### config.mk
export PLATFORM = asap7
export DESIGN_NAME = seq_mac_arbiter
export DESIGN_NICKNAME = d
export VERILOG_FILES = /design/src/rtl/seq_mac_arbiter.sv
export SDC_FILE = /design/constraint.sdc
export NUM_CORES = 1
export LEC_CHECK = 0
export BUFFER_PORTS_ARGS = -buffer_cell BUFx2_ASAP7_75t_R
export CAP_MARGIN = 20
export CORE_AREA = 1.5 1.5 53 53.2
export CORNER = TC
export CTS_BUF_LIST = BUFx4_ASAP7_75t_R BUFx8_ASAP7_75t_R BUFx16f_ASAP7_75t_R
export DETAILED_ROUTE_END_ITERATION = 10
export DIE_AREA = 0 0 54.5 54.7
export GPL_TIMING_DRIVEN = 0
export PLACE_DENSITY_LB_ADDON = 0.3
export REMOVE_ABC_BUFFERS = 1
export SKIP_CTS_REPAIR_TIMING = 1
export SLEW_MARGIN = 5
export SYNTH_ARGS = -nofsm -noshare
export SYNTH_HDL_FRONTEND = slang
export SYNTH_SLANG_ARGS = --single-unit
### constraint.sdc
# times in ps, capacitances in fF
create_clock -name clk_i -period 960 [get_ports clk_i]
set_clock_uncertainty 15 [all_clocks]
set_input_delay 96 -clock clk_i [delete_from_list [all_inputs] [get_ports clk_i]]
set_output_delay 96 -clock clk_i [all_outputs]
set_load 2 [all_outputs]
### src/rtl/seq_mac_arbiter.sv
// Round-robin arbiter/sequencer sharing one seq_MAC engine among R requesters; SEQ_MAC_ARB_PERF_EN adds perf counters.
// Accept->issue and MAC result->response are 1 cycle each; a response is held until its owner takes it, blocking new accepts.
module seq_mac_arbiter #(
   parameter int R         = 4,
   parameter int M         = 2,
   parameter int N         = 2,
   parameter int K         = 2,
   parameter int MAX_WIDTH = 16,
   parameter int P         = 2,
   localparam int BW       = $clog2(MAX_WIDTH / P) + 1,
   localparam int AW       = M * K * MAX_WIDTH,
   localparam int BBW      = K * N * MAX_WIDTH,
   localparam int CW       = M * N * 32
) (
   input  logic              clk_i,
   input  logic              rst_ni,
`ifdef SEQ_MAC_ARB_PERF_EN
   output logic [31:0]       perf_jobs_o,
   output logic [31:0]       perf_busy_o,
`endif
   input  logic [R-1:0]      req_valid_i,
   output logic [R-1:0]      req_ready_o,
   input  logic [R*AW-1:0]   req_a_i,
   input  logic [R*BBW-1:0]  req_b_i,
   input  logic [R*CW-1:0]   req_c_i,
   input  logic [R*BW-1:0]   req_bsa_i,
   input  logic [R*BW-1:0]   req_bsb_i,
   output logic [R-1:0]      rsp_valid_o,
   input  logic [R-1:0]      rsp_ready_i,
   output logic [CW-1:0]     rsp_d_o,
   output logic              rsp_err_o,
   output logic              mac_valid_o,
   input  logic              mac_ready_i,
   output logic [AW-1:0]     mac_a_o,
   output logic [BBW-1:0]    mac_b_o,
   output logic [CW-1:0]     mac_c_o,
   output logic [BW-1:0]     mac_bsa_o,
   output logic [BW-1:0]     mac_bsb_o,
   input  logic              mac_valid_i,
   output logic              mac_ready_o,
   input  logic [CW-1:0]     mac_d_i
);

   localparam int PW = $clog2(R);
   localparam logic [BW-1:0] BS_MAX = BW'(MAX_WIDTH / P);

   typedef enum logic [1:0] {IDLE, ISSUE, WAIT, RESP} state_t;

   state_t         state, state_nxt;
   logic [PW-1:0]  ptr, owner, grant;
   logic [R-1:0]   rot;
   logic           found, legal, accept, rsp_done;
   logic [AW-1:0]  sel_a, a_q;
   logic [BBW-1:0] sel_b, b_q;
   logic [CW-1:0]  sel_c, c_q, d_q;
   logic [BW-1:0]  sel_bsa, sel_bsb, bsa_q, bsb_q;
   logic           err_q;

   // Rotate the request vector so that bit 0 is the requester at ptr; the lowest set bit wins.
   always_comb begin
      int off;
      off   = 0;
      rot   = R'({req_valid_i, req_valid_i} >> ptr);
      found = |req_valid_i;
      for (int j = R - 1; j >= 0; j--) begin
         if (rot[j]) off = j;
      end
      grant = PW'((int'(ptr) + off) % R);
   end

   always_comb begin
      sel_a   = '0;
      sel_b   = '0;
      sel_c   = '0;
      sel_bsa = '0;
      sel_bsb = '0;
      for (int r = 0; r < R; r++) begin
         if (grant == PW'(r)) begin
            sel_a   = req_a_i[r*AW +: AW];
            sel_b   = req_b_i[r*BBW +: BBW];
            sel_c   = req_c_i[r*CW +: CW];
            sel_bsa = req_bsa_i[r*BW +: BW];
            sel_bsb = req_bsb_i[r*BW +: BW];
         end
      end
   end

   assign legal    = (sel_bsa != '0) && (sel_bsa <= BS_MAX) &&
                     (sel_bsb != '0) && (sel_bsb <= BS_MAX);
   assign accept   = (state == IDLE) && found;
   assign rsp_done = (state == RESP) && rsp_ready_i[owner];

   always_ff @(posedge clk_i or negedge rst_ni) begin
      if (!rst_ni) state <= IDLE;
      else         state <= state_nxt;
   end

   always_comb begin
      state_nxt   = state;
      req_ready_o = '0;
      rsp_valid_o = '0;
      mac_valid_o = 1'b0;
      mac_ready_o = 1'b0;
      case (state)
         IDLE: begin
            for (int r = 0; r < R; r++) begin
               req_ready_o[r] = found && (grant == PW'(r));
            end
            if (found) state_nxt = legal ? ISSUE : RESP;
         end
         ISSUE: begin
            mac_valid_o = 1'b1;
            if (mac_ready_i) state_nxt = WAIT;
         end
         WAIT: begin
            mac_ready_o = 1'b1;
            if (mac_valid_i) state_nxt = RESP;
         end
         RESP: begin
            for (int r = 0; r < R; r++) begin
               rsp_valid_o[r] = (owner == PW'(r));
            end
            if (rsp_ready_i[owner]) state_nxt = IDLE;
         end
         default: state_nxt = IDLE;
      endcase
   end

   // An illegal job skips the MAC and returns its own accumulator init with the error flag.
   always_ff @(posedge clk_i or negedge rst_ni) begin
      if (!rst_ni) begin
         ptr   <= '0;
         owner <= '0;
         a_q   <= '0;
         b_q   <= '0;
         c_q   <= '0;
         bsa_q <= '0;
         bsb_q <= '0;
         d_q   <= '0;
         err_q <= 1'b0;
      end else begin
         if (accept) begin
            a_q   <= sel_a;
            b_q   <= sel_b;
            c_q   <= sel_c;
            bsa_q <= sel_bsa;
            bsb_q <= sel_bsb;
            owner <= grant;
            ptr   <= (grant == PW'(R - 1)) ? '0 : grant + 1'b1;
            if (!legal) begin
               err_q <= 1'b1;
               d_q   <= sel_c;
            end
         end
         if ((state == WAIT) && mac_valid_i) begin
            d_q   <= mac_d_i;
            err_q <= 1'b0;
         end
      end
   end

   assign mac_a_o   = a_q;
   assign mac_b_o   = b_q;
   assign mac_c_o   = c_q;
   assign mac_bsa_o = bsa_q;
   assign mac_bsb_o = bsb_q;
   assign rsp_d_o   = d_q;
   assign rsp_err_o = err_q;

`ifdef SEQ_MAC_ARB_PERF_EN
   always_ff @(posedge clk_i or negedge rst_ni) begin
      if (!rst_ni) begin
         perf_jobs_o <= '0;
         perf_busy_o <= '0;
      end else begin
         if (rsp_done && (perf_jobs_o != '1)) perf_jobs_o <= perf_jobs_o + 32'd1;
         if ((state != IDLE) && (perf_busy_o != '1)) perf_busy_o <= perf_busy_o + 32'd1;
      end
   end
`else
   // Job completion is otherwise only visible through the response handshake.
   logic unused_done;
   assign unused_done = rsp_done;
`endif

   ap_ready_onehot: assert property (@(posedge clk_i) disable iff (!rst_ni)
      $onehot0(req_ready_o));

   ap_issue_stable: assert property (@(posedge clk_i) disable iff (!rst_ni)
      (mac_valid_o && !mac_ready_i) |=> (mac_valid_o && $stable(mac_a_o) && $stable(mac_b_o) &&
                                         $stable(mac_c_o) && $stable(mac_bsa_o) && $stable(mac_bsb_o)));

endmodule

; ---- Word-level counts from Yosys, hierarchy flattened
; Index checks and enable logic that the tools add are counted.
[totals]
register_bits = 399
output_inout_bits = 403
wordCells = 91
[op_classes]
add_sub_neg = 2
order_cmp = 3
eq_ne = 14
shifts = 1
mux = 43
n_reduce_logical = 18
[ops]
columns = operator, n
row1 = 2-to-1 mux 128 bit, 7
row2 = 2-to-1 mux 64 bit, 8
row3 = 2-to-1 mux 4 bit, 10
row4 = 2-to-1 mux 2 bit, 10
row5 = == test 2 bit (second input constant), 6
row6 = logical AND 1 bit, 9
row7 = <= comparator 4 bit (second input constant), 2
row8 = case mux 2 bit (4 select lines), 1
row9 = nonzero test 4 bit, 2
row10 = >> shifter 8 x 2 -> 4 bit, 1
row11 = == test 2 x 1 -> 1 bit (second input constant), 3
row12 = logical NOT 2 bit, 3
row13 = 2-to-1 mux 1 bit, 6
row14 = != test 2 bit (second input constant), 3
row15 = != test 2 x 1 -> 1 bit (second input constant), 2
row16 = AND reduction 4 bit, 1
row17 = OR reduction 4 bit, 1
row18 = less-than comparator 2 x 3 -> 1 bit (second input constant), 1
row19 = adder 2 x 1 -> 2 bit (second input constant), 1
row20 = adder 2 bit, 1
row21 = binary-select mux 1 bit (select 2 bit), 1
row22 = AND reduction 2 bit, 1
row23 = nonzero test 2 bit, 1

; ---- Depth between registers and ports, before layout
; Gate-level depths: netlist (run 1).
[logic_depth]
ltp_word = 18
ltp_mapped = 13

; ---- Least setup slack after synthesis (run 1)
; Ideal clock, no wire load.
[synth_timing]
path_type = input port to output port
start = in req_valid_i[2]
end = out req_ready_o[1]
arrival_time_ps = 377.5
slack_ps = 471.5
path_stages = 10
path_buffers = 5
path_cell_list = BUFx2 > OR2x2 > OR2x2 > AO21x1 > OA211x2 > BUFx2 > BUFx2 > BUFx2 > BUFx2 > AND2x2
[synth_between]
elab_chain_cells = 9
elab_cells_between_ends = 10
classes_between = add/sub (1) / eq/ne (1) / shift (1) / mux (5) / reduce/logical (2)
[synth_lines]
columns = element, line_no
row1 = "start, declared", 21  ; input logic [R-1:0] req_valid_i,
row2 = >> shifter 8 x 2 -> 4 bit, 63  ; rot = R'({req_valid_i, req_valid_i} >> ptr);
row3 = 2-to-1 mux 2 bit (4 in series), 66  ; if (rot[j]) off = j;
row4 = adder 2 bit, 68  ; grant = PW'((int'(ptr) + off) % R);
row5 = == test 2 x 1 -> 1 bit, 107  ; req_ready_o[r] = found && (grant == PW'(r));
row6 = logical AND 1 bit (*), 107
row7 = 2-to-1 mux 4 bit (*), 104  ; case (state)
row8 = "end, declared", 22  ; output logic [R-1:0] req_ready_o,
; Mark *: on every way between the ends. The rest lies on a longest branch, timed or not.

; ---- Worst setup path in the final report (run 1)
[layout_timing]
start = reg ptr[1]
end = reg d_q[60], in the netlist rsp_d_o[60]
[layout_between]
elab_chain_cells = 17
elab_cells_between_ends = 34
classes_between = add/sub (1) / order compare (2) / eq/ne (4) / shift (1) / mux (19) / reduce/logical (7)
[layout_lines]
columns = element, line_no
row1 = "start, declared", 50  ; logic [PW-1:0] ptr, owner, grant;
row2 = "start signal, assigned", 149  ; ptr <= (grant == PW'(R - 1)) ? '0 : grant + 1'b1;
row3 = >> shifter 8 x 2 -> 4 bit, 63
row4 = 2-to-1 mux 2 bit (4 in series), 66
row5 = adder 2 bit (*), 68
row6 = logical NOT 2 bit, 78  ; if (grant == PW'(r)) begin
row7 = 2-to-1 mux 4 bit (4 in series), 78
row8 = <= comparator 4 bit / nonzero test 4 bit (equally long branches), 88  ; assign legal = (sel_bsa != '0) && (sel_bsa <= BS_MAX) &&
row9 = logical AND 1 bit (2 in series), 88
row10 = logical AND 1 bit, 89  ; (sel_bsb != '0) && (sel_bsb <= BS_MAX);
row11 = != test 2 x 1 -> 1 bit (no line), n/a
row12 = AND reduction 2 bit (no line), n/a
row13 = "end signal, assigned", 152  ; d_q <= sel_c;
row14 = "end signal, assigned", 156  ; d_q <= mac_d_i;
row15 = "end, declared", 55  ; logic [CW-1:0] sel_c, c_q, d_q;
; Mark *: on every way between the ends. The rest lies on a longest branch, timed or not. The select of a mux whose other input is x is not followed.
; A chain may end at the register's enable or synchronous reset.

==> results of run 1 <==
==> metal layers <==
| layer | vias to the layer above | wire, um |
|---|---|---|
| M6 | 18 | 24 |
| M7 | - | 1 |
| M5 | 32 | 3139 |
| M2 | 23141 | 8109 |
| M3 | 3759 | 9972 |
| M4 | 1070 | 4228 |
| M1 | 14477 | - |
==> sequential cells by signal, summed over array words and instances (netlist names) <==
signal     cells
mac_a_o       64
ptr            2
mac_b_o       64
mac_c_o      128
owner          2
rsp_err_o      1
mac_bsb_o      4
state          2
rsp_d_o      128
mac_bsa_o      4
==> path summary, 6_finish.rpt <==
path | cells past startpoint | start | to
hold / removal | 2 | rst_ni | rsp_d_o[82]$_DFFE_PN0P_
max in group asynchronous | 5 | rst_ni | rsp_d_o[27]$_DFFE_PN0P_
setup / recovery | 18 | ptr[1]$_DFFE_PN0P_ | rsp_d_o[60]$_DFFE_PN0P_
setup reg to reg | 18 | ptr[1]$_DFFE_PN0P_ | rsp_d_o[60]$_DFFE_PN0P_
min in group clk_i | 4 | req_a_i[27] | mac_a_o[27]$_DFFE_PN0P_
hold reg to reg | 2 | mac_c_o[108]$_DFFE_PN0P_ | mac_c_o[108]$_DFFE_PN0P_
==> per-stage QoR <==
stage               worst slack [ps]  utilization, %
finish                         164.9           21.65
global route                   130.3           21.65
global placement               -3694           19.80
detailed placement             174.3           21.20
floorplan                      -1726               -
CTS                            172.8           21.65
==> kinds of logic (layout without fill, tap and decap cells) <==
family                 count (synthesis)  after routing  synth area share [%]
AND/OR/NAND/NOR                      578            578                 12.73
XOR/XNOR                               1              1               0.04013
flip-flops                           399            399                 37.84
buffers and inverters                727           2221                 10.64
AO/OA/AOI/OAI                       1470           1470                 38.73
other                                  1            399               0.01094
==> synth_stat cells, types with 2 or more instances <==
master         n
AND2x2        14
AND3x1       262
AND4x1         2
AO21x1       550
AO21x2       100
AO221x1      130
AO222x2        3
AO22x1       137
AO31x2         3
AO32x1         4
AOI211x1       2
AOI21x1        7
AOI221x1       2
BUFx2        293
BUFx3         15
BUFx6f        12
DFFASRHQNx1  399
INVx1        405
NAND2x1      136
NOR2x1         8
OA211x2      132
OA21x2       397
OAI21x1        2
OR2x2        137
OR3x1         11
OR4x1          4
==> critical path, cell delays in order (launching register included) <==
cell         delay (ps)
DFFASRHQNx1          95
INVx1                48
AND4x1               44
AOI221x1             36
BUFx6f               38
BUFx6f               25
BUFx6f               25
AO32x1               40
OR2x2                26
OR4x1                39
AND4x2               41
BUFx16f              37
BUFx16f              26
OAI21x1              45
BUFx10               42
BUFx6f               26
BUFx10               30
BUFx10               27
AO21x2               24
==> power breakdown <==
| part | total, mW | internal (mW) | leakage (nW) | switching [mW] |
|---|---|---|---|---|
| Combinational | 3.11 | 1.56 | 363 | 1.55 |
| Clock | 0.456 | 0.239 | 18.0 | 0.217 |
| Sequential | 1.00 | 0.884 | 72.6 | 0.117 |
==> cell type report <==
class	instances	area [um^2]	area share, %
flip-flops and latches	399	151.3	26.32
repair buffers	1765	153.4	26.69
tie cells	399	17.45	3.037
inverters	405	17.71	3.083
clock inverters	14	1.458	0.2537
multi-input cells	2049	206.0	35.85
clock buffers	37	10.56	1.837
well taps	575	16.77	2.918
==> flow_summary_export.csv, run 1 <==
group,metric,value,unit
synth,synth_seq_cells,399,
layout,nets,6243,
worst_setup_path,critPathCaptureType,"register",
route,firstDrtPassIters,7,
grt,grt_overflow,0,
layout,final_cell_mix,"BUFx2, AO21x1, INVx1",
synth,ys_top_cells_by_area,"DFFASRHQNx1, AO21x1, OA21x2",
layout,fin_area,574.6,um^2
floorplanning,initial_utilization,15.06,%
route,avgViaCountPerCell,7.531,
grt,grt_start_max_net_pins,79,
synth,syn-cell-area,399.7,um^2
route,antenna_left,0,
grt,track_usage,9.643,%
synth,synth_area_leader_cell,"DFFASRHQNx1",
grt,m4_usage,7.260,%
clock_network,clk_pin_slew,17,ps
layout,n_fill_cell,11793,
layout,antenna_cells,0,
grt,grt_pass1_vias,37717,
sta,finalSetupViolCount,0,
floorplanning,die_x,54.50,um
route,wl_per_cell,4.514,um
sta,hold_ws,16.57,ps
layout,drive_above_1_share,51.44,%
synth,yosysSeqAreaShare,37.84,%
worst_setup_path,cp.required,1018,ps
sta,report.final.slew_viol_count,0,
power,p_per_area,7950,nW/um^2
synth,dominantRegCellSynth,"DFFASRHQNx1",
floorplanning,die_h,54.70,um
clock_network,cts_buffers,28,
worst_setup_path,startpoint_type,"register",
power,fin_total_pwr,4.568,mW
synth,syn_area_per_cell,0.1258,um^2
synth,ys_types,35,
grt,use_m3,16.26,%
sta,worst_pin_slew,259.7,ps
sta,fin_crit,795.1,ps
grt,grt_first_pass_wirelength,32490,um
power,cellLeakagePower,453.4,nW
sta,hold_viol,0,
placement,routabilityCongestion,0.6699,
grt,grt-busiest-layer,"M2",
synth,ys_warn_count,1,
sta,setup_tns,0,ps
sta,fmax,1258,MHz
power,ir_worst_vdd,1.992,mV
floorplanning,ios,1599,
floorplanning,die_area,2981,um^2
placement,placed_cells,5591,
route,via_count,42497,
synth,synth-async-reset-ratio,100.0,%
sta,rsz0062_at_grt,"false",
hold_path,min_path_type,"in2async",
worst_setup_path,worstPathArrival,854,ps
worst_setup_path,path_max_fanout,31,
worst_setup_path,critical_path_class,"reg2reg",
clock_network,cts_max_path_buffers,3,
sta,finalCritPeriodShare,82.83,%
placement,dpl_cell_area,562.5,um^2
clock_network,cts_max_level,1,
route,drc,0,
synth,postSynthCellCount,3176,
sta,relSlewSlack,18.84,%
placement,port_buffers,1598,
outcome,outcome,"completed",
layout,layout_commonest_cell,"BUFx2",
floorplanning,placementRows,191,
clock_network,clock_sinks,399,
route,drt_iter0_markers,955,
floorplanning,coreArea,2654,um^2
clock_network,clock-root-buffer,"BUFx16f",
grt,grtUsagem2,18.16,%
run,cap_violations,0,
worst_setup_path,reg2reg_slack,165,ps
layout,final_cells,5643,
route,finalWirelength,25480,um
clock_network,cts_tree,"built",
clock_network,clk_latency,91,ps
placement,dp_hpwl,21800,um
layout,area_growth,43.77,%
synth,yosysTopAreaCellShare,37.84,%
No activity file was read; power rests on OpenSTA's default activity.
==> run 2: changes to the inputs <==
==> constraint.sdc (replaced) <==
# times in ps, capacitances in fF
create_clock -name clk_i -period 830 [get_ports clk_i]
set_clock_uncertainty 15 [all_clocks]
set_input_delay 83 -clock clk_i [delete_from_list [all_inputs] [get_ports clk_i]]
set_output_delay 83 -clock clk_i [all_outputs]
set_load 2 [all_outputs]
==> run 2 against run 1 <==
  * Clock-buffer cell count unchanged
  * Setup slack got worse by 130 ps
  * Via count about the same
  * Sequential share of layout area about the same
  * Total power increased by 16%
  * Die area unchanged
  * Wire length about the same
  * Maximum frequency increased by 0.16%
  * Register-to-register slack got worse by 130 ps
  * Critical endpoint unchanged
  * Largest power group unchanged
==> flow_summary_export.csv, run 2 (synthesized netlist as in run 1, its figures left out) <==
group,metric,value,unit
outcome,outcome,"completed",
floorplanning,initial_utilization,15.06,%
clock_network,cts_tree,"built",
clock_network,cts_max_level,1,
clock_network,clock_sinks,399,
floorplanning,coreArea,2654,um^2
route,drc,0,
worst_setup_path,crit_chain,"INVx1 > AND4x1 > AOI221x1 > BUFx6f > BUFx6f > BUFx6f > AO32x1 > OR2x2 > OR4x1 > AND4x2 > BUFx16f > BUFx16f > OAI21x1 > BUFx10 > BUFx6f > BUFx10 > BUFx10 > AO21x2",
layout,area_growth,43.80,%
sta,worst_pin_slew,263.9,ps
power,p_sw_share,41.16,%
layout,ff_latch_area,151.3,um^2
grt,grt_first_pass_wirelength,32490,um
layout,fin_area,574.7,um^2
worst_setup_path,cp.required,888,ps
clock_network,clk_pin_slew,17,ps
worst_setup_path,startpoint_type,"register",
floorplanning,die_area,2981,um^2
power,ir_worst_vdd,2.298,mV
sta,rsz0062_at_grt,"false",
sta,fin_crit,793.9,ps
route,drt_iter0_markers,893,
power,switching_power,2.174,mW
worst_setup_path,critPathCaptureType,"register",
route,finalWirelength,25480,um
power,p_per_area,9192,nW/um^2
layout,final_cells,5645,
route,antenna_left,0,
route,firstDrtPassIters,7,
layout,drive_above_1_share,51.46,%
power,fin_total_pwr,5.283,mW
placement,port_buffers,1598,
grt,track_usage,9.643,%
placement,dp_hpwl,21800,um
run,cap_violations,0,
sta,finalSetupViolCount,0,
hold_path,min_path_type,"in2async",
power,pwr-share-clk,10.0,%
route,avgViaCountPerCell,7.528,
worst_setup_path,slowest_stage,"DFFASRHQNx1",
placement,placed_cells,5591,
power,p_int,3.108,mW
floorplanning,die_x,54.50,um
layout,antenna_cells,0,
layout,final_cell_mix,"BUFx2, AO21x1, INVx1",
grt,grt_start_max_net_pins,79,
route,wl_per_cell,4.514,um
worst_setup_path,critical_path_class,"reg2reg",
power,pwr-share-comb,68.1,%
placement,dpl_cell_area,562.5,um^2
sta,fin_ws,36.10,ps
sta,finalCritPeriodShare,95.65,%
grt,grt_pass1_vias,37717,
worst_setup_path,path_max_fanout,31,
floorplanning,die_h,54.70,um
clock_network,clock-root-buffer,"BUFx16f",
layout,multi_input_area,206.0,um^2
route,via_count,42494,
worst_setup_path,cpMostUsedCell,"BUFx6f",
sta,fmax,1260,MHz
sta,report.final.slew_viol_count,0,
floorplanning,ios,1599,
sta,hold_viol,0,
worst_setup_path,slowest_delay,94,ps
layout,finish.utilization,21.66,%
worst_setup_path,worstPathArrival,852,ps
layout,n_fill_cell,11793,
grt,grt_overflow,0,
floorplanning,placementRows,191,
placement,dp_slack,52.86,ps
power,cellLeakagePower,453.5,nW
layout,nets,6245,
power,sequentialPowerShare,21.9,%
clock_network,clk_latency,91,ps
placement,routabilityCongestion,0.6699,
clock_network,cts_max_path_buffers,3,
layout,layout_commonest_cell,"BUFx2",
sta,relSlewSlack,17.53,%
clock_network,cts_buffers,28,
## run 2: changes by cell type in the layout (fill, tap and decap cells not counted)
cell / delta
BUFx2: +2
## run 2: through the flow
stage,setup TNS [ps],hold slack [ps]
6_report,0,17.65
5_1_grt,0,7.717
4_1_cts,0,-29.69
3_5_place_dp,0,55.38
3_3_place_gp,-982742,55.18
2_1_floorplan,-503988,46.84
## run 2: layout make-up
class                   instances  share of cell area [%]
tie cells                     399                   3.037
inverters                     405                   3.082
clock buffers                  37                   1.837
repair buffers               1767                   26.71
well taps                     575                   2.917
flip-flops and latches        399                   26.32
multi-input cells            2049                   35.84
clock inverters                14                  0.2537
## run 2: power by group through the flow
stage / combinational, mW / clock [mW] / sequential (mW)
final: 3.60 / 0.527 / 1.16
after global placement: 3.29 / 0 / 1.16
after CTS: 3.63 / 0.541 / 1.16
after floorplan: 2.34 / 0 / 1.14
after detailed placement: 3.62 / 0 / 1.17
after global routing: 3.77 / 0.560 / 1.17
## run 2: worst paths after layout
check	start	endpoint	slack, ps	depth (start not counted)
worst max-delay path	ptr[1]$_DFFE_PN0P_	rsp_d_o[60]$_DFFE_PN0P_	36	18
worst min-delay path	rst_ni	mac_c_o[46]$_DFFE_PN0P_	18	3
worst max register to register	ptr[1]$_DFFE_PN0P_	rsp_d_o[60]$_DFFE_PN0P_	36	18
worst min register to register	mac_c_o[108]$_DFFE_PN0P_	mac_c_o[108]$_DFFE_PN0P_	55	2
max in group asynchronous	rst_ni	mac_b_o[3]$_DFFE_PN0P_	428	6
min in group clk_i	req_a_i[27]	mac_a_o[27]$_DFFE_PN0P_	21	4
## run 2: critical path, delay by kind of cell (launching register included)
family,cells,cell delay [ps]
AO/OA/AOI/OAI,4,147
buffers and inverters,10,323
flip-flops,1,94
AND/OR/NAND/NOR,4,149
## run 2: per-layer routing
metal  global-route usage [%]  wire [um]  vias up  share of wire, %
M2                      18.16       8146    23175                32
M6                    0.07810         24       16             0.094
M4                      7.260       4205     1074                17
M5                      6.629       3136       26                12
M7                          0          1        -            0.0039
M3                      16.26       9965     3723                39
M1                          -          -    14480                 -
==> run 3: changes to the inputs <==
--- a/config.mk
+++ b/config.mk
@@ -7,11 +7,11 @@
 export LEC_CHECK = 0
 export BUFFER_PORTS_ARGS = -buffer_cell BUFx2_ASAP7_75t_R
 export CAP_MARGIN = 20
-export CORE_AREA = 1.5 1.5 53 53.2
+export CORE_AREA = 1 1 54.1 54.3
 export CORNER = TC
 export CTS_BUF_LIST = BUFx4_ASAP7_75t_R BUFx8_ASAP7_75t_R BUFx16f_ASAP7_75t_R
 export DETAILED_ROUTE_END_ITERATION = 10
-export DIE_AREA = 0 0 54.5 54.7
+export DIE_AREA = 0 0 55.1 55.3
 export GPL_TIMING_DRIVEN = 0
 export PLACE_DENSITY_LB_ADDON = 0.3
 export REMOVE_ABC_BUFFERS = 1
==> constraint.sdc (replaced) <==
# times in ps, capacitances in fF
create_clock -name clk_i -period 780 [get_ports clk_i]
set_clock_uncertainty 15 [all_clocks]
set_input_delay 78 -clock clk_i [delete_from_list [all_inputs] [get_ports clk_i]]
set_output_delay 78 -clock clk_i [all_outputs]
set_load 2 [all_outputs]
==> run 3 against run 2 <==
  * Critical path type unchanged
  * Critical endpoint is now rsp_d_o[19]$_DFFE_PN0P_
  * Cell count grew 0.64%
  * Total power grew 6.1%
  * Sequential cell count is the same
  * Setup slack lost 18 ps
  * Non-clock buffer count grew 19
  * Clock power is essentially flat
  * Final area grew 0.29%
==> flow_summary_export.csv, run 3 (synthesized netlist as in run 1, its figures left out) <==
group,metric,value,unit
layout,antenna_cells,0,
layout,nets,6264,
route,finalWirelength,24500,um
power,p_per_area,9726,nW/um^2
sta,hold_ws,12.35,ps
clock_network,cts_buffers,27,
layout,drive_above_1_share,51.65,%
sta,fin_crit,761.6,ps
route,wl_m4,3654,um
floorplanning,initial_utilization,14.17,%
route,wl_m2,8090,um
clock_network,clock_sinks,399,
power,ir_worst_vdd,2.634,mV
grt,track_usage,9.116,%
floorplanning,ios,1599,
grt,grt_pass1_vias,38019,
worst_setup_path,critical_path_class,"reg2reg",
route,drc,0,
grt,grt_overflow,0,
sta,relSlewSlack,27.08,%
route,antenna_left,0,
worst_setup_path,cp.required,841,ps
sta,worst_pin_slew,233.4,ps
placement,dpl_cell_area,562.9,um^2
clock_network,clk_latency,98,ps
placement,port_buffers,1598,
floorplanning,die_x,55.10,um
sta,fin_ws,18.36,ps
placement,dp_hpwl,20920,um
worst_setup_path,startpoint_type,"register",
grt,grt_start_max_net_pins,75,
placement,placed_cells,5605,
route,wl_per_cell,4.312,um
power,cellLeakagePower,454.8,nW
hold_path,min_path_type,"in2reg",
layout,final_cell_mix,"BUFx2, AO21x1, INVx1",
layout,area_growth,44.21,%
route,drt_iter0_markers,1063,
clock_network,cts_max_level,1,
clock_network,clock-root-buffer,"BUFx16f",
floorplanning,coreArea,2821,um^2
clock_network,cts_max_path_buffers,3,
floorplanning,die_area,3047,um^2
sta,finalSetupViolCount,0,
placement,routabilityCongestion,0.6345,
layout,layout_commonest_cell,"BUFx2",
layout,finish.utilization,20.43,%
sta,fmax,1313,MHz
route,via_count,42485,
layout,final_cells,5681,
sta,report.final.slew_viol_count,0,
run,cap_violations,0,
worst_setup_path,path_max_fanout,31,
floorplanning,die_h,55.30,um
route,wl_m3,9723,um
placement,dp_slack,-45.96,ps
floorplanning,placementRows,197,
clock_network,cts_tree,"built",
clock_network,clk_pin_slew,18,ps
grt,grt_first_pass_wirelength,31680,um
outcome,outcome,"completed",
route,firstDrtPassIters,6,
layout,fin_area,576.4,um^2
sta,finalCritPeriodShare,97.65,%
worst_setup_path,worstPathArrival,823,ps
sta,hold_viol,0,
worst_setup_path,reg2reg_slack,18,ps
route,avgViaCountPerCell,7.478,
worst_setup_path,critPathCaptureType,"register",
## run 3: cell count changes in the layout (fill, tap and decap cells not counted), moves of 2 or more
cell	before	now
BUFx8	7	4
BUFx12	7	4
INVx5	2	0
BUFx6f	65	58
BUFx10	42	45
INVx4	4	2
BUFx3	0	23
INVx2	3	7
BUFx4	2	7
## run 3: critical path, cell delays in order (launching register included)
cell and delay [ps]:
DFFASRHQNx1 71, BUFx3 27, BUFx3 22, INVx1 16, AND3x1 20, OR3x2 42
BUFx10 30, AO22x1 35, AO21x1 36, OR4x1 52, AND4x2 39, BUFx16f 34
BUFx16f 34, BUFx10 37, OAI21x1 30, BUFx6f 31, BUFx10 29, BUFx10 29
BUFx6f 27, AO21x2 24
## run 3: worst paths after layout
check | from | to | cells after the start
max in group asynchronous | rst_ni | mac_b_o[18]$_DFFE_PN0P_ | 6
worst max-delay path | ptr[0]$_DFFE_PN0P_ | rsp_d_o[19]$_DFFE_PN0P_ | 19
worst min-delay path | req_b_i[53] | mac_b_o[53]$_DFFE_PN0P_ | 4
worst max register to register | ptr[0]$_DFFE_PN0P_ | rsp_d_o[19]$_DFFE_PN0P_ | 19
min in group asynchronous | rst_ni | rsp_d_o[46]$_DFFE_PN0P_ | 4
worst min register to register | mac_c_o[60]$_DFFE_PN0P_ | mac_c_o[60]$_DFFE_PN0P_ | 2
## run 3: final cells by class
cell class | count | area (um^2)
Timing Repair Buffer | 1786 | 155.5
Fill cell | 12347 | 2244
Inverter | 405 | 17.73
Tie cell | 399 | 17.45
Tap cell | 593 | 17.29
Sequential cell | 399 | 151.3
Clock inverter | 12 | 1.181
Clock buffer | 37 | 9.900
Multi-Input combinational cell | 2050 | 206.1
## run 3: stage by stage
step	total power, mW	TNS (ps)
after CTS	5.620	-3190
after detailed placement	5.074	-1909
after global placement	4.666	-1008980
after global routing	5.827	-4.786
final	5.606	0
after floorplan	3.672	-521948
## run 3: report_power, final
group          leakage, nW  switching, mW  internal (mW)  total (mW)
Clock                 16.5          0.255          0.274       0.528
Sequential            72.6          0.140           1.09        1.23
Combinational          366           1.90           1.95        3.85
## run 3: metal layers
| metal | vias up | GRT usage (%) | part of all wire (%) |
|---|---|---|---|
| M1 | 14520 | - | - |
| M2 | 23332 | 17.67 | 33 |
| M3 | 3572 | 15.49 | 40 |
| M4 | 1049 | 5.999 | 15 |
| M5 | 10 | 6.469 | 12 |
| M6 | 2 | 0.1308 | 0.14 |
| M7 | - | 0 | 0 |
